This run uses the IHP SG13G2 PDK with a modified .lib file. The gates' delay, capacitance and power values were changed, so the results differ from those of the original IHP SG13G2. The other PDK files (.lef, .gds, wire RC) are unchanged.

File: src/rtl/seg7_pkg.sv
// seg7_pkg: shared seven-segment patterns, digit count and scanner state enum.
package seg7_pkg;

    localparam int NUM_DIGITS = 4;

    // Active-low gfedcba patterns; element n is the glyph for digit n.
    localparam logic [9:0][6:0] SEG_DIGIT = {
        7'b0010000,
        7'b0000000,
        7'b1111000,
        7'b0000010,
        7'b0010010,
        7'b0011001,
        7'b0110000,
        7'b0100100,
        7'b1111001,
        7'b1000000
    };

    localparam logic [6:0] SEG_DASH  = 7'b0111111;
    localparam logic [6:0] SEG_BLANK = 7'b1111111;

    typedef enum logic {LOAD, SCAN} state_t;

endpackage

File: src/rtl/bcd_display_scanner_if.sv
// bcd_display_scanner_if: BCD digit inputs and multiplexed display outputs.
interface bcd_display_scanner_if;
    logic [3:0] digit0;
    logic [3:0] digit1;
    logic [3:0] digit2;
    logic [3:0] digit3;
    logic [6:0] segments;
    logic [3:0] anodes;
    logic       frame_tick;

    modport master (
        output digit0, digit1, digit2, digit3,
        input  segments, anodes, frame_tick
    );

    modport slave (
        input  digit0, digit1, digit2, digit3,
        output segments, anodes, frame_tick
    );
endinterface

File: src/rtl/bcd_to_seg7.sv
// bcd_to_seg7: combinational BCD to active-low gfedcba decoder, dash for 10..15.
module bcd_to_seg7
    import seg7_pkg::*;
(
    input  logic [3:0] bcd,
    output logic [6:0] seg
);
    assign seg = (bcd > 4'd9) ? SEG_DASH : SEG_DIGIT[bcd];
endmodule

File: src/rtl/bcd_display_scanner.sv
// bcd_display_scanner: four-digit multiplexed seven-segment driver with a per-frame shadow register.
// Optional leading-zero blanking is enabled by defining LEADING_ZERO_BLANK_EN.
module bcd_display_scanner
    import seg7_pkg::*;
#(
    parameter int SCAN_DIV = 50000
) (
    input logic clock,
    input logic reset,
    bcd_display_scanner_if.slave bus
);
    localparam int IDX_W = $clog2(NUM_DIGITS);

    state_t                      state, state_nxt;
    logic [15:0]                 scan_cnt, cnt_nxt;
    logic [IDX_W-1:0]            digit_idx, idx_nxt;
    logic [NUM_DIGITS-1:0][3:0]  shadow, shadow_nxt, digits_in;
    logic [NUM_DIGITS-1:0]       anodes_q, anodes_nxt;
    logic [6:0]                  seg_q, seg_nxt, seg_raw, seg_lit;
    logic                        tick_q, tick_nxt;
    logic                        wrap;

    assign digits_in = {bus.digit3, bus.digit2, bus.digit1, bus.digit0};
    assign wrap      = scan_cnt == 16'(SCAN_DIV - 1);

    bcd_to_seg7 u_dec (
        .bcd (shadow[digit_idx]),
        .seg (seg_raw)
    );

`ifdef LEADING_ZERO_BLANK_EN
    // A digit blanks only when it and every more significant digit are zero.
    logic [NUM_DIGITS-1:0] blank;
    assign blank[3] = shadow[3] == 4'd0;
    assign blank[2] = blank[3] && shadow[2] == 4'd0;
    assign blank[1] = blank[2] && shadow[1] == 4'd0;
    assign blank[0] = 1'b0;
    assign seg_lit  = blank[digit_idx] ? SEG_BLANK : seg_raw;
`else
    assign seg_lit = seg_raw;
`endif

    always_comb begin
        state_nxt  = state;
        cnt_nxt    = scan_cnt;
        idx_nxt    = digit_idx;
        shadow_nxt = shadow;
        tick_nxt   = 1'b0;
        anodes_nxt = '1;
        seg_nxt    = SEG_BLANK;
        if (state == LOAD) begin
            shadow_nxt = digits_in;
            tick_nxt   = 1'b1;
            state_nxt  = SCAN;
            cnt_nxt    = '0;
            idx_nxt    = '0;
        end else begin
            anodes_nxt = ~(NUM_DIGITS'(1) << digit_idx);
            seg_nxt    = seg_lit;
            cnt_nxt    = wrap ? '0 : scan_cnt + 16'd1;
            idx_nxt    = wrap ? digit_idx + IDX_W'(1) : digit_idx;
            // Reload coincides with the last cycle of the final digit, so no frame tears.
            if (wrap && digit_idx == IDX_W'(NUM_DIGITS - 1)) begin
                shadow_nxt = digits_in;
                tick_nxt   = 1'b1;
            end
        end
    end

    always_ff @(posedge clock) begin
        if (reset) begin
            state     <= LOAD;
            scan_cnt  <= '0;
            digit_idx <= '0;
            shadow    <= '0;
            anodes_q  <= '1;
            seg_q     <= SEG_BLANK;
            tick_q    <= 1'b0;
        end else begin
            state     <= state_nxt;
            scan_cnt  <= cnt_nxt;
            digit_idx <= idx_nxt;
            shadow    <= shadow_nxt;
            anodes_q  <= anodes_nxt;
            seg_q     <= seg_nxt;
            tick_q    <= tick_nxt;
        end
    end

    assign bus.anodes     = anodes_q;
    assign bus.segments   = seg_q;
    assign bus.frame_tick = tick_q;
endmodule

File: src/flat_wrapper.sv
// flat-port wrapper written by rule: the top's interface ports become plain ports
module bcd_display_scanner_flat import seg7_pkg::*;
#(
    parameter int SCAN_DIV = 50000
)
  (clock, reset, bus_digit0, bus_digit1, bus_digit2, bus_digit3, bus_segments, bus_anodes, bus_frame_tick);
  bcd_display_scanner_if bus_i ();
  input logic clock;
  input logic reset;
  input wire logic [$bits(bus_i.digit0)-1:0] bus_digit0;
  input wire logic [$bits(bus_i.digit1)-1:0] bus_digit1;
  input wire logic [$bits(bus_i.digit2)-1:0] bus_digit2;
  input wire logic [$bits(bus_i.digit3)-1:0] bus_digit3;
  output wire logic [$bits(bus_i.segments)-1:0] bus_segments;
  output wire logic [$bits(bus_i.anodes)-1:0] bus_anodes;
  output wire logic [$bits(bus_i.frame_tick)-1:0] bus_frame_tick;
  assign bus_i.digit0 = bus_digit0;
  assign bus_i.digit1 = bus_digit1;
  assign bus_i.digit2 = bus_digit2;
  assign bus_i.digit3 = bus_digit3;
  assign bus_segments = bus_i.segments;
  assign bus_anodes = bus_i.anodes;
  assign bus_frame_tick = bus_i.frame_tick;
  bcd_display_scanner #(.SCAN_DIV(SCAN_DIV)) u_core (.clock(clock), .reset(reset), .bus(bus_i));
endmodule
File: config.mk
export PLATFORM = ihp-sg13g2
export DESIGN_NAME = bcd_display_scanner_flat
export DESIGN_NICKNAME = d
export VERILOG_FILES = /design/src/rtl/seg7_pkg.sv /design/src/rtl/bcd_display_scanner_if.sv /design/src/rtl/bcd_to_seg7.sv /design/src/rtl/bcd_display_scanner.sv /design/src/flat_wrapper.sv
export SDC_FILE = /design/constraint.sdc
export NUM_CORES = 1
export LEC_CHECK = 0
export BUFFER_PORTS_ARGS = -buffer_cell sg13g2_buf_4
export CAP_MARGIN = 25
export CORE_UTILIZATION = 45
export CTS_CLUSTER_SIZE = 4
export DETAILED_ROUTE_END_ITERATION = 16
export GPL_ROUTABILITY_DRIVEN = 0
export LIB_FILES = /design/modified/sg13g2_stdcell_typ_1p20V_25C.lib
export PLACE_DENSITY = 0.65
export SYNTH_ARGS = -nofsm -noshare
export SYNTH_HDL_FRONTEND = slang
export SYNTH_SLANG_ARGS = --single-unit
File: constraint.sdc
create_clock -name clock -period 1.3 [get_ports clock]
set_input_delay 0.13 -clock clock [delete_from_list [all_inputs] [get_ports clock]]
set_output_delay 0.13 -clock clock [all_outputs]
set_load 0.02 [all_outputs]
File: ihp-sg13g2_excerpts/config.mk
# From ihp-sg13g2/config.mk (excerpt)
# The design's config.mk overrides what is set with ?=.
export DONT_USE_CELLS += \
sg13g2_lgcp_1 \
sg13g2_sighold \
sg13g2_slgcp_1 \
sg13g2_dfrbp_2
export IO_PLACER_V ?= Metal2
export IO_PLACER_H ?= Metal3
export CORE_MARGIN ?= 17.5
export PLACE_DENSITY ?= 0.65
export MIN_ROUTING_LAYER    ?= Metal2
export MAX_ROUTING_LAYER    ?= Metal5
File: ihp-sg13g2_excerpts/tech.lef
# From ihp-sg13g2/lef/sg13g2_tech.lef (excerpt)
LAYER Metal1
  TYPE ROUTING ;
  DIRECTION HORIZONTAL ;
  PITCH 0.42 ;
  WIDTH 0.16 ;
END Metal1
LAYER Metal2
  TYPE ROUTING ;
  DIRECTION VERTICAL ;
  PITCH 0.48 ;
  WIDTH 0.20 ;
END Metal2
LAYER Metal3
  TYPE ROUTING ;
  DIRECTION HORIZONTAL ;
  PITCH 0.42 ;
  WIDTH 0.20 ;
END Metal3
LAYER Metal4
  TYPE ROUTING ;
  DIRECTION VERTICAL ;
  PITCH 0.48 ;
  WIDTH 0.20 ;
END Metal4
LAYER Metal5
  TYPE ROUTING ;
  DIRECTION HORIZONTAL ;
  PITCH 0.42 ;
  WIDTH 0.20 ;
END Metal5
# From ihp-sg13g2/lef/sg13g2_stdcell.lef (excerpt)
SITE CoreSite
  CLASS CORE ;
  SIZE 0.48 BY 3.78 ;
END CoreSite
File: ihp-sg13g2_excerpts/setRC.tcl
# From ihp-sg13g2/setRC.tcl (excerpt)
# Resistance in kohm and capacitance in pF, per um of wire. Final timing uses extracted values instead.
set_layer_rc -layer Metal2 -resistance 2.53519E-03 -capacitance 1.69121E-04
set_layer_rc -layer Metal3 -resistance 1.54329E-03 -capacitance 1.82832E-04
set_layer_rc -layer Metal4 -resistance 6.31424E-04 -capacitance 1.66454E-04
set_layer_rc -layer Metal5 -resistance 6.84051E-04 -capacitance 8.57431E-05
set_wire_rc -signal -resistance 2.07259E-03 -capacitance 1.73072E-04
set_wire_rc -clock -resistance 2.48603E-03 -capacitance 1.44812E-04
File: ihp-sg13g2_excerpts/modified/cells.lib
/* modified .lib (not the original values) */
/* Excerpt of the modified library that the flow read. It holds, for a selection of cell families,
   the type with the most total area after synthesis (run 1). Some cells of the worst setup path
   after layout (run 1) are included. Delay tables are given for some arcs of that path, cut to the
   rows and columns near its slews and loads. Further tables are examples, with their first few
   index points only. Everything else is left out. */
/* /design/modified/sg13g2_stdcell_typ_1p20V_25C.lib (modified) */
library (sg13g2_stdcell_typ_1p20V_25C) {
  delay_model : table_lookup;
  capacitive_load_unit (1,pf);
  leakage_power_unit : "1pW";
  time_unit : "1ns";
  voltage_unit : "1V";
  input_threshold_pct_fall : 50;
  input_threshold_pct_rise : 50;
  nom_voltage : 1.2;
  output_threshold_pct_fall : 50;
  output_threshold_pct_rise : 50;
  slew_lower_threshold_pct_fall : 20;
  slew_lower_threshold_pct_rise : 20;
  slew_upper_threshold_pct_fall : 80;
  slew_upper_threshold_pct_rise : 80;
  power_lut_template (POWER_7x7ds1) {
    variable_1 : input_transition_time;
    variable_2 : total_output_net_capacitance;
  }
  lu_table_template (TIMING_DELAY_7x7ds1) {
    variable_1 : input_net_transition;
    variable_2 : total_output_net_capacitance;
  }
  power_lut_template (passive_POWER_7x1ds1) {
    variable_1 : input_transition_time;
  }
  cell (sg13g2_a21oi_2) {
    area : 14.5152;
    cell_leakage_power : 297.63;
    pin (Y) {
      direction : "output";
      function : "!((A1*A2)+B1)";
      timing () {
        related_pin : "A2";
        timing_sense : negative_unate;
        timing_type : combinational;
        cell_rise (TIMING_DELAY_7x7ds1) {
          index_1 ("0.0966, 0.174");
          index_2 ("0.001, 0.0468, 0.078");
          values ( \
            "0.110754, 0.308587, 0.436131", \
            "0.133294, 0.347834, 0.476683" \
          );
        }
      }
    }
    pin (A1) {
      direction : "input";
      capacitance : 0.00499921;
    }
    pin (A2) {
      direction : "input";
      capacitance : 0.00522904;
    }
    pin (B1) {
      direction : "input";
      capacitance : 0.00485049;
    }
  }
  cell (sg13g2_and2_1) {
    area : 9.072;
    cell_leakage_power : 240.818;
    pin (X) {
      direction : "output";
      function : "(A*B)";
    }
    pin (A) {
      direction : "input";
      capacitance : 0.00205947;
    }
    pin (B) {
      direction : "input";
      capacitance : 0.00205426;
    }
  }
  cell (sg13g2_and4_1) {
    area : 14.5152;
    pin (X) {
      direction : "output";
      function : "(A*B*C*D)";
      timing () {
        related_pin : "C";
        timing_sense : positive_unate;
        timing_type : combinational;
        cell_rise (TIMING_DELAY_7x7ds1) {
          index_1 ("0.0186, 0.0966, 0.174");
          index_2 ("0.001, 0.0234, 0.039");
          values ( \
            "0.17231, 0.277993, 0.335295", \
            "0.208261, 0.314311, 0.372019", \
            "0.235662, 0.343171, 0.401034" \
          );
        }
      }
    }
    pin (A) {
      direction : "input";
      capacitance : 0.00191951;
    }
    pin (B) {
      direction : "input";
      capacitance : 0.00202159;
    }
    pin (C) {
      direction : "input";
      capacitance : 0.00201786;
    }
    pin (D) {
      direction : "input";
      capacitance : 0.00202431;
    }
  }
  cell (sg13g2_buf_1) {
    area : 7.2576;
    cell_leakage_power : 142.309;
    pin (X) {
      direction : "output";
      function : "A";
    }
    pin (A) {
      direction : "input";
      capacitance : 0.00199178;
    }
  }
  cell (sg13g2_buf_2) {
    area : 9.072;
    pin (X) {
      direction : "output";
      function : "A";
      timing () {
        related_pin : "A";
        timing_sense : positive_unate;
        timing_type : combinational;
        cell_rise (TIMING_DELAY_7x7ds1) {
          index_1 ("0.0966, 0.174, 0.3294");
          index_2 ("0.001, 0.0468");
          values ( \
            "0.0869628, 0.153192", \
            "0.109492, 0.177099", \
            "0.142097, 0.213637" \
          );
        }
      }
    }
    pin (A) {
      direction : "input";
      capacitance : 0.00230495;
    }
  }
  cell (sg13g2_dfrbpq_1) {
    area : 48.9888;
    cell_leakage_power : 1010.82;
    pin (Q) {
      direction : "output";
      function : "IQ";
      timing () {
        related_pin : "CLK";
        timing_sense : non_unate;
        timing_type : rising_edge;
        cell_rise (TIMING_DELAY_7x7ds1) {
          index_1 ("0.0186, 0.0966");
          index_2 ("0.001, 0.0234");
          values ( \
            "0.134428, 0.190538", \
            "0.166739, 0.223344" \
          );
        }
      }
    }
    pin (CLK) {
      direction : "input";
      capacitance : 0.00249271;
      internal_power () {
        rise_power (passive_POWER_7x1ds1) {
          index_1 ("0.0186, 0.0966, 0.174");
          values ( \
            "0.0150236, 0.0144983, 0.0145342" \
          );
        }
      }
    }
    pin (D) {
      direction : "input";
      capacitance : 0.00127766;
    }
    pin (RESET_B) {
      direction : "input";
      capacitance : 0.00457799;
    }
    ff (IQ,IQN) {
      clear : "RESET_B'";
      clocked_on : "CLK";
      next_state : "D";
    }
  }
  cell (sg13g2_inv_1) {
    area : 5.4432;
    cell_leakage_power : 85.0543;
    pin (Y) {
      direction : "output";
      function : "!(A)";
      timing () {
        related_pin : "A";
        timing_sense : negative_unate;
        timing_type : combinational;
        cell_rise (TIMING_DELAY_7x7ds1) {
          index_1 ("0.0186, 0.0966, 0.174");
          index_2 ("0.001, 0.0234");
          values ( \
            "0.027968, 0.11546", \
            "0.0541734, 0.173235", \
            "0.0672646, 0.219001" \
          );
        }
      }
    }
    pin (A) {
      direction : "input";
      capacitance : 0.00209324;
    }
  }
  cell (sg13g2_mux4_1) {
    area : 38.1024;
    cell_leakage_power : 739.31;
    pin (X) {
      direction : "output";
      function : "(A0*(!S0*!S1))+(A1*(S0*!S1))+(A2*(!S0*S1))+(A3*(S0*S1))";
      timing () {
        related_pin : "A0";
        timing_sense : positive_unate;
        timing_type : combinational;
        cell_rise (TIMING_DELAY_7x7ds1) {
          index_1 ("0.0186, 0.0966");
          index_2 ("0.001, 0.0234");
          values ( \
            "0.166367, 0.262782", \
            "0.20624, 0.302818" \
          );
        }
      }
    }
    pin (A0) {
      direction : "input";
      capacitance : 0.00203115;
    }
    pin (A1) {
      direction : "input";
      capacitance : 0.00201461;
    }
    pin (A2) {
      direction : "input";
      capacitance : 0.00203017;
    }
    pin (A3) {
      direction : "input";
      capacitance : 0.00207525;
    }
    pin (S0) {
      direction : "input";
      capacitance : 0.00602161;
    }
    pin (S1) {
      direction : "input";
      capacitance : 0.00366318;
    }
  }
  cell (sg13g2_nand3_1) {
    area : 9.072;
    cell_leakage_power : 119.443;
    pin (Y) {
      direction : "output";
      function : "!(A*B*C)";
      internal_power () {
        related_pin : "C";
        rise_power (POWER_7x7ds1) {
          index_1 ("0.0186, 0.0966");
          index_2 ("0.001, 0.0234, 0.039");
          values ( \
            "0.00221195, 0.00222316, 0.0021859", \
            "0.00201227, 0.00212281, 0.00211736" \
          );
        }
      }
    }
    pin (A) {
      direction : "input";
      capacitance : 0.00198704;
    }
    pin (B) {
      direction : "input";
      capacitance : 0.00207655;
    }
    pin (C) {
      direction : "input";
      capacitance : 0.00205563;
    }
  }
  cell (sg13g2_nand4_1) {
    area : 10.8864;
    pin (Y) {
      direction : "output";
      function : "!(A*B*C*D)";
      timing () {
        related_pin : "D";
        timing_sense : negative_unate;
        timing_type : combinational;
        cell_fall (TIMING_DELAY_7x7ds1) {
          index_1 ("0.0186, 0.0966");
          index_2 ("0.001, 0.0234, 0.039");
          values ( \
            "0.0821267, 0.258281, 0.379605", \
            "0.107706, 0.287085, 0.408766" \
          );
        }
      }
    }
    pin (A) {
      direction : "input";
      capacitance : 0.00198101;
    }
    pin (B) {
      direction : "input";
      capacitance : 0.00207713;
    }
    pin (C) {
      direction : "input";
      capacitance : 0.00209006;
    }
    pin (D) {
      direction : "input";
      capacitance : 0.00206954;
    }
  }
  cell (sg13g2_nor2_1) {
    area : 7.2576;
    cell_leakage_power : 82.0943;
    pin (Y) {
      direction : "output";
      function : "!(A+B)";
      internal_power () {
        related_pin : "B";
        rise_power (POWER_7x7ds1) {
          index_1 ("0.0186, 0.0966, 0.174");
          index_2 ("0.001, 0.0234");
          values ( \
            "0.00206115, 0.00244667", \
            "0.00198418, 0.00221294", \
            "0.00212636, 0.00219253" \
          );
        }
      }
    }
    pin (A) {
      direction : "input";
      capacitance : 0.00249336;
    }
    pin (B) {
      direction : "input";
      capacitance : 0.00239363;
    }
  }
  cell (sg13g2_nor4_2) {
    area : 21.7728;
    pin (Y) {
      direction : "output";
      function : "!(A+B+C+D)";
      timing () {
        related_pin : "D";
        timing_sense : negative_unate;
        timing_type : combinational;
        cell_rise (TIMING_DELAY_7x7ds1) {
          index_1 ("0.0966, 0.174");
          index_2 ("0.001, 0.0468");
          values ( \
            "0.134998, 0.570228", \
            "0.16288, 0.612824" \
          );
        }
      }
    }
    pin (A) {
      direction : "input";
      capacitance : 0.00472228;
    }
    pin (B) {
      direction : "input";
      capacitance : 0.00468807;
    }
    pin (C) {
      direction : "input";
      capacitance : 0.00465109;
    }
    pin (D) {
      direction : "input";
      capacitance : 0.00453786;
    }
  }
  cell (sg13g2_o21ai_1) {
    area : 9.072;
    cell_leakage_power : 203.89;
    pin (Y) {
      direction : "output";
      function : "!((A1+A2)*B1)";
      timing () {
        related_pin : "A2";
        timing_sense : negative_unate;
        timing_type : combinational;
        cell_fall (TIMING_DELAY_7x7ds1) {
          index_1 ("0.0186, 0.0966");
          index_2 ("0.001, 0.0234");
          values ( \
            "0.0652752, 0.221897", \
            "0.103859, 0.28011" \
          );
        }
      }
    }
    pin (A1) {
      direction : "input";
      capacitance : 0.00276467;
    }
    pin (A2) {
      direction : "input";
      capacitance : 0.00273929;
    }
    pin (B1) {
      direction : "input";
      capacitance : 0.0026319;
    }
  }
  cell (sg13g2_or2_1) {
    area : 9.072;
    cell_leakage_power : 159.704;
    pin (X) {
      direction : "output";
      function : "(A+B)";
      timing () {
        related_pin : "A";
        timing_sense : positive_unate;
        timing_type : combinational;
        cell_rise (TIMING_DELAY_7x7ds1) {
          index_1 ("0.0186, 0.0966");
          index_2 ("0.001, 0.0234");
          values ( \
            "0.0698947, 0.151703", \
            "0.115978, 0.198435" \
          );
        }
      }
    }
    pin (A) {
      direction : "input";
      capacitance : 0.00259219;
    }
    pin (B) {
      direction : "input";
      capacitance : 0.00241198;
    }
  }
  cell (sg13g2_tiehi) {
    area : 7.2576;
    cell_leakage_power : 90.0025;
    pin (L_HI) {
      direction : "output";
      function : "1";
    }
  }
  cell (sg13g2_xor2_1) {
    area : 14.5152;
    cell_leakage_power : 192.21;
    pin (X) {
      direction : "output";
      function : "(A^B)";
      timing () {
        related_pin : "A";
        timing_sense : non_unate;
        timing_type : combinational;
        cell_rise (TIMING_DELAY_7x7ds1) {
          index_1 ("0.0186, 0.0966, 0.174");
          index_2 ("0.001, 0.0234, 0.039");
          values ( \
            "0.0698842, 0.226894, 0.334429", \
            "0.103934, 0.266283, 0.374168", \
            "0.124771, 0.29944, 0.408228" \
          );
        }
      }
    }
    pin (A) {
      direction : "input";
      capacitance : 0.00517074;
    }
    pin (B) {
      direction : "input";
      capacitance : 0.00462205;
    }
  }
}
# results with the modified .lib
# Cells and area after synthesis (run 1), for the excerpt's cell types
# cell_type n total_area_um2
set synth_cells_by_type {}
lappend synth_cells_by_type {dfrbpq_1 47 2302.5}
lappend synth_cells_by_type {nor2_1 29 210.5}
lappend synth_cells_by_type {nand3_1 23 208.7}
lappend synth_cells_by_type {o21ai_1 23 208.7}
lappend synth_cells_by_type {xor2_1 11 159.7}
lappend synth_cells_by_type {mux4_1 4 152.4}
lappend synth_cells_by_type {a21oi_2 10 145.2}
lappend synth_cells_by_type {buf_1 11 79.8}
lappend synth_cells_by_type {nand4_1 4 43.5}
lappend synth_cells_by_type {nor4_2 2 43.5}
lappend synth_cells_by_type {inv_1 6 32.7}
lappend synth_cells_by_type {or2_1 3 27.2}
lappend synth_cells_by_type {and2_1 2 18.1}
lappend synth_cells_by_type {and4_1 1 14.5}
lappend synth_cells_by_type {buf_2 1 9.1}
lappend synth_cells_by_type {tiehi 1 7.3}
lappend synth_cells_by_type {{other types (11)} 44 497.1}
lappend synth_cells_by_type {total 222 4160.4}

# Slew, load and delay along the final worst setup path (run 1)
# With extracted wires. A load is pins plus wire; the timer also models wire resistance, so a delay can differ from the table's value at that load.
dict set report layout_launch {
  kind {flip-flop to flip-flop}
  launch_clk_at_ns 0.2006
}
# cell_type pins edge_in_out wire_delay_in_ns input_slew_ns load_cap_pF cell_delay_ns
set layout_path_arcs {}
lappend layout_path_arcs {dfrbpq_1 CLK->Q rise->rise 0.0000 0.0368 0.0065 0.1557}
lappend layout_path_arcs {nand4_1 D->Y rise->fall 0.0001 0.0317 0.0091 0.1503}
lappend layout_path_arcs {nor4_2 D->Y fall->rise 0.0001 0.1308 0.0039 0.1755}
lappend layout_path_arcs {buf_2 A->X rise->rise 0.0000 0.1675 0.0066 0.1158}
lappend layout_path_arcs {and4_1 C->X rise->rise 0.0001 0.0297 0.0141 0.2394}
lappend layout_path_arcs {buf_2 A->X rise->rise 0.0002 0.1048 0.0272 0.1272}
lappend layout_path_arcs {o21ai_1 A2->Y rise->fall 0.0001 0.0619 0.0085 0.1427}
lappend layout_path_arcs {a21oi_2 A2->Y fall->rise 0.0001 0.1222 0.0020 0.1228}
dict set report layout_path_end {
  arrival_time_ns 1.4306
  t_required_ns 1.3965
  slack_ns -0.0341
}

# results with the modified .lib
==> impl_metrics.json, run 1 <==
{
  "cp_common_cell": "sg13g2_buf_2",
  "dp.final_hpwl_microns": 4760,
  "cellLeakagePower_nw": 413,
  "critPathMaxStageDelay_ns": 0.24,
  "syn_inst": 222,
  "vias_per_cell": 5.12,
  "cts.reportedPaths.clkPinSlew_ns": 0.04,
  "whs_ns": 0.0720,
  "synthDominantAreaCellType": "sg13g2_dfrbpq_1",
  "worst_skew_pair.late_latency_ns": 0.21,
  "via_count": 1690,
  "final_cell_mix": "sg13g2_tiehi, sg13g2_dfrbpq_1, sg13g2_buf_4",
  "worstPathBufferInverterCount": 2,
  "wl_metal4_microns": 46,
  "global_route_wire_length_before_repair_microns": 10000,
  "netlist-cell-type-count": 27,
  "die_w_microns": 131,
  "cell_types_occupying_the_most_area_after_synthesis": "sg13g2_dfrbpq_1, sg13g2_nor2_1, sg13g2_nand3_1",
  "timing.critical_path.required_ns": 1.40,
  "detail_route.drc_violations": 0,
  "path_class": "reg -> reg",
  "r2r_slack_ns": -0.03,
  "final_area_sq_um": 5190,
  "final_layout_size_suffix_gt1_share_pct": 19.1,
  "rows": 25,
  "reg2regPathDepth": 7,
  "avgSynthCellArea_sq_um": 18.7,
  "die_y_microns": 131,
  "first_global_vias": 1723,
  "peakVddDrop_mv": 10.7,
  "drt_iter0_drc": 65,
  "timing.rr.start": "u_core.scan_cnt[2]",
  "report.final.setup_viol": 10,
  "count_of_nets_left_with_antenna_violations_after_detail_routing": 0,
  "yosysWarningCount": 1,
  "area_enclosed_by_the_die_boundary_sq_um": 17200,
  "timing_worst_slew_pin_value_ns": 0.268,
  "violations": "negative setup slack",
  "timing.max_slew.rel_slack_pct": 89.3,
  "wirelength_microns": 6130,
  "max_clock_freq_mhz": 750,
  "timing.critical_path.arrival_ns": 1.43,
  "grt.total_usage_pct": 5.17,
  "core_sq_um": 9030,
  "layout_min_cycle_time_ns": 1.33,
  "tritoncts": "done",
  "number_of_search_and_repair_iterations_in_the_first_detailed_routing_pass": 4,
  "initial_core_util_pct": 46.1,
  "post_synth_instance_area_sq_um": 4160,
  "pwr_density_cell_nw_per_um2": 669,
  "drv_slew": 0,
  "n_tap_cell": 0,
  "post_dp_cell_area_sq_um": 4990,
  "hold-path-cell-count": 2,
  "metal2_routed_length_microns": 3520,
  "start_kind": "register",
  "final_net_count": 349,
  "maximum_number_of_pins_on_one_net_before_global_route_repair": 9,
  "ctsHtreeMaxLevel": 3,
  "regToRegEndpoint": "u_core.shadow[15]",
  "route.detailed.wl_per_inst_microns": 18.6,
  "yosysTopAreaCellShare_pct": 55.3,
  "worst_hold_path_type": "in -> reg",
  "initial_antenna_violation_count": 0,
  "status": "finished with violations",
  "critical_path.max_fanout": 7,
  "io-pin-count": 30,
  "critical_path.endpoint_type": "register",
  "clock_sink_count": 47,
  "holdCritStartpoint": "reset",
  "route.metal3.wl_microns": 2570,
  "fin_util_pct": 57.4,
  "timing.final.hold_violations": 0,
  "min_period_over_period_pct": 103,
  "area_delta_synth_final_pct": 24.6,
  "insertedDiodeCount": 0,
  "crit_path_top_delay_cell": "sg13g2_and4_1",
  "path_delay_family": "simple AND/OR/NAND/NOR gates",
  "cts_inserted_buffers": 9,
  "cts_root_buffer": "sg13g2_buf_4",
  "grt_setup_unrepaired": "yes",
  "number_of_max_fanout_violations_in_the_final_report": 0,
  "synth-seq-area-share_pct": 55.3,
  "skew_ns": 0.00668,
  "ys_ff_latch": 47,
  "worst_slack_ns": -0.0341,
  "max-cap-violations": 0,
  "finalPower_mw": 3.47,
  "min_to": "u_core.shadow[8]",
  "global_route.overflow_total": 0,
  "ctsHoldBuffers": 0,
  "numPortBuffers": 29,
  "critical_path.cell_chain": "nand4_1 -> nor4_2 -> buf_2 -> and4_1 -> buf_2 -> o21ai_1 -> a21oi_2",
  "buffer_depth_of_the_longest_clock_path": 2,
  "layout.cells.most_common": "sg13g2_tiehi"
}
-- synth_stat cells --
master and n:
sg13g2_a21oi_1 11, sg13g2_a21oi_2 10, sg13g2_and2_1 2, sg13g2_and3_1 1, sg13g2_and4_1 1, sg13g2_buf_1 11
sg13g2_buf_16 1, sg13g2_buf_2 1, sg13g2_buf_4 1, sg13g2_buf_8 2, sg13g2_dfrbpq_1 47, sg13g2_inv_1 6
sg13g2_inv_2 1, sg13g2_mux4_1 4, sg13g2_nand2_1 11, sg13g2_nand2b_1 4, sg13g2_nand3_1 23, sg13g2_nand3b_1 2
sg13g2_nand4_1 4, sg13g2_nor2_1 29, sg13g2_nor3_1 3, sg13g2_nor4_2 2, sg13g2_o21ai_1 23, sg13g2_or2_1 3
sg13g2_tiehi 1, sg13g2_xnor2_1 7, sg13g2_xor2_1 11
-- area by class of cell --
| class | instances | area, sq um |
|---|---|---|
| Fill cell | 489 | 3840 |
| Sequential cell | 47 | 2300 |
| Inverter | 7 | 39.9 |
| Timing Repair Buffer | 68 | 728 |
| Tie cell | 47 | 341 |
| Multi-Input combinational cell | 151 | 1630 |
| Clock buffer | 10 | 140 |
-- metal layers --
layer	GRT usage, %	share of wire, %	vias to the layer above
Metal1	-	-	964
Metal2	14.2	57	715
Metal3	7.42	42	11
Metal5	0	0	-
Metal4	0	0.75	0
-- cells by family after synthesis --
kind of cell	Yosys count	synth area share, %
other	1	0.174
multiplexers	4	3.66
AND/OR/NAND/NOR	85	18.0
buffers and inverters	23	5.67
XOR/XNOR	18	6.28
flip-flops	47	55.3
AO/OA/AOI/OAI	44	10.9
-- stage by stage --
stage,instances,setup WS [ns],setup TNS (ns)
after detailed placement,317,-0.0531,-0.509
after global placement,317,-0.0383,-0.246
after global routing,330,-0.145,-1.94
after floorplan,268,0.0293,0
final,330,-0.0341,-0.150
after CTS,330,-0.0757,-0.867
-- how the worst max path moves through the flow --
| stage | slack, ns | end | start | cells past startpoint |
|---|---|---|---|---|
| final | -0.03 | u_core.shadow[15] | u_core.scan_cnt[2] | 7 |
| after global placement | -0.04 | u_core.shadow[0] | u_core.scan_cnt[12] | 6 |
| after detailed placement | -0.05 | u_core.shadow[2] | u_core.scan_cnt[12] | 6 |
| after global routing | -0.14 | u_core.shadow[15] | u_core.scan_cnt[2] | 7 |
| after CTS | -0.08 | u_core.shadow[2] | u_core.scan_cnt[2] | 7 |
| after floorplan | 0.03 | u_core.shadow[0] | u_core.scan_cnt[12] | 7 |
-- registers in the layout, summed over array words and instances (netlist names) --
name / flops
u_core.bus.anodes: 4
u_core.bus.frame_tick: 1
u_core.bus.segments: 7
u_core.digit_idx: 2
u_core.scan_cnt: 16
u_core.shadow: 16
u_core.state: 1
-- report_power, final --
| part | internal (mW) | switching, mW |
|---|---|---|
| Clock | 0.328 | 0.280 |
| Combinational | 0.0897 | 0.0829 |
| Sequential | 2.68 | 0.0114 |
-- timing repair --
action | CTS | global route
pin swaps | 9 | 4
cloned | 0 | 0
gates resized for setup | 5 | 5
setup buffers | 3 | 0
setup endpoints to repair | 16 | 31
No activity file was read; power rests on OpenSTA's default activity.
==> run 2: changes to the inputs <==
==> constraint.sdc (replaced) <==
create_clock -name clock -period 1.3 [get_ports clock]
set_input_delay 0.39 -clock clock [delete_from_list [all_inputs] [get_ports clock]]
set_output_delay 0.39 -clock clock [all_outputs]
set_load 0.02 [all_outputs]
# results with the modified .lib
==> impl_metrics.json, run 2 (synthesis results as in run 1) <==
{
  "route.detailed.wl_per_inst_microns": 18.9,
  "skew_ns": 0.00284,
  "report.final.setup_viol": 0,
  "core_sq_um": 9030,
  "path_class": "reg -> reg",
  "crit_path_top_delay_cell": "sg13g2_and4_2",
  "final_area_sq_um": 5250,
  "io-pin-count": 30,
  "cellLeakagePower_nw": 403,
  "final_cell_count_no_fill": 333,
  "area_delta_synth_final_pct": 26.3,
  "critical_path_depth": 6,
  "maximum_number_of_pins_on_one_net_before_global_route_repair": 9,
  "worst_hold_path_type": "reg -> reg",
  "drv_slew": 0,
  "final_layout_size_suffix_gt1_share_pct": 19.5,
  "count_of_nets_left_with_antenna_violations_after_detail_routing": 0,
  "global_route_wire_length_before_repair_microns": 10500,
  "timing.rr.start": "u_core.scan_cnt[10]",
  "critical_path.cell_chain": "or2_1 -> nor4_2 -> and4_2 -> buf_8 -> o21ai_1 -> a21oi_1",
  "drt_iter0_drc": 88,
  "start_kind": "register",
  "peakVddDrop_mv": 4.48,
  "final_net_count": 352,
  "worst_skew_pair.late_latency_ns": 0.20,
  "grt_util_metal4_pct": 0,
  "grt.total_usage_pct": 5.44,
  "post_dp_cell_area_sq_um": 5000,
  "die_y_microns": 131,
  "dp.final_hpwl_microns": 4860,
  "max-cap-violations": 0,
  "path_delay_family": "simple AND/OR/NAND/NOR gates",
  "area_enclosed_by_the_die_boundary_sq_um": 17200,
  "via_count": 1739,
  "wirelength_microns": 6310,
  "vias_per_cell": 5.22,
  "buffer_depth_of_the_longest_clock_path": 2,
  "timing.critical_path.required_ns": 1.39,
  "worstPathBufferInverterCount": 1,
  "insertedDiodeCount": 0,
  "status": "finished, final reports clean",
  "finalPower_mw": 3.47,
  "max_clock_freq_mhz": 779,
  "global_route.usage.metal3_pct": 8.36,
  "timing.final.hold_violations": 0,
  "fillers": 501,
  "hold-path-cell-count": 2,
  "route.metal3.wl_microns": 2710,
  "clock_sink_count": 47,
  "die_w_microns": 131,
  "dp_worst_setup_slack_ns": -0.0268,
  "global_route.overflow_total": 0,
  "timing_worst_slew_pin_value_ns": 0.226,
  "worst_setup_path_startpoint": "u_core.scan_cnt[10]",
  "rows": 25,
  "layout_min_cycle_time_ns": 1.28,
  "detail_route.drc_violations": 0,
  "worst_slack_ns": 0.0162,
  "grt.busiest_layer": "Metal2",
  "critical_path.max_fanout": 8,
  "pwr_density_cell_nw_per_um2": 660,
  "cts_root_buffer": "sg13g2_buf_4",
  "cts.reportedPaths.clkPinSlew_ns": 0.04,
  "cts_inserted_buffers": 9,
  "n_tap_cell": 0,
  "tritoncts": "done",
  "place_inst": 317,
  "ctsHtreeMaxLevel": 3,
  "fin_tns_setup_ns": 0,
  "wl_metal4_microns": 110,
  "metal2_resource_use_gr_pct": 14.2,
  "numPortBuffers": 29,
  "holdCritStartpoint": "u_core.shadow[3]",
  "critPathMaxStageDelay_ns": 0.33,
  "timing.critical_path.arrival_ns": 1.38,
  "first_global_vias": 1811,
  "metal2_routed_length_microns": 3450,
  "final_cell_mix": "sg13g2_dfrbpq_1, sg13g2_tiehi, sg13g2_buf_4",
  "initial_core_util_pct": 46.1,
  "min_period_over_period_pct": 98.8,
  "critical_path.endpoint_type": "register",
  "reg2regPathDepth": 6,
  "number_of_search_and_repair_iterations_in_the_first_detailed_routing_pass": 4,
  "grt_setup_unrepaired": "yes",
  "number_of_max_fanout_violations_in_the_final_report": 0,
  "timing.max_slew.rel_slack_pct": 91.0,
  "initial_antenna_violation_count": 0
}
## run 2: changes by cell type in the layout (fill, tap and decap cells not counted), sizes merged
cell,delta
buf,+3
## run 2: area by class of cell
cell class                      instances  area [sq um]  area share, %
Clock buffer                           10           140           2.66
Inverter                                7          39.9          0.760
Multi-Input combinational cell        151          1630           31.0
Sequential cell                        47          2300           43.8
Tie cell                               47           341           6.49
Timing Repair Buffer                   71           802           15.3
## run 2: metrics by stage
stage	utilization, %	hold WS, ns
3_5_place_dp	55.4	0.270
3_3_place_gp	55.4	0.269
4_1_cts	57.1	0.280
5_1_grt	58.2	0.314
2_1_floorplan	-	0.255
6_report	58.2	0.278
## run 2: path summary, 6_finish.rpt
kind / end / slack [ns]
setup / recovery: u_core.shadow[14] / 0.02
hold / removal: u_core.shadow[3] / 0.28
setup reg to reg: u_core.shadow[14] / 0.02
hold reg to reg: u_core.shadow[3] / 0.28
## run 2: repair_timing
item,4_1_cts,5_1_grt
setup endpoints to repair,10,29
pin swaps,1,18
endpoints found under the hold margin,0,0
resized for setup,2,10
setup buffers,1,5
hold buffers,0,0
## run 2: layer usage
metal / up-vias / share of wire (%)
Metal2: 725 / 55
Metal4: 7 / 1.7
Metal1: 974 / -
Metal3: 33 / 43
Metal5: - / 0.67
## run 2: worst min-delay path, delay by kind of cell (launching register included)
family	cells	cell delay [ns]
flip-flops	1	0.15
AO/OA/AOI/OAI	1	0.07
AND/OR/NAND/NOR	1	0.03
## run 2: report_power, final
| group | internal [mW] | switching, mW |
|---|---|---|
| clock | 0.328 | 0.275 |
| combinational | 0.0935 | 0.0840 |
| sequential | 2.68 | 0.0111 |
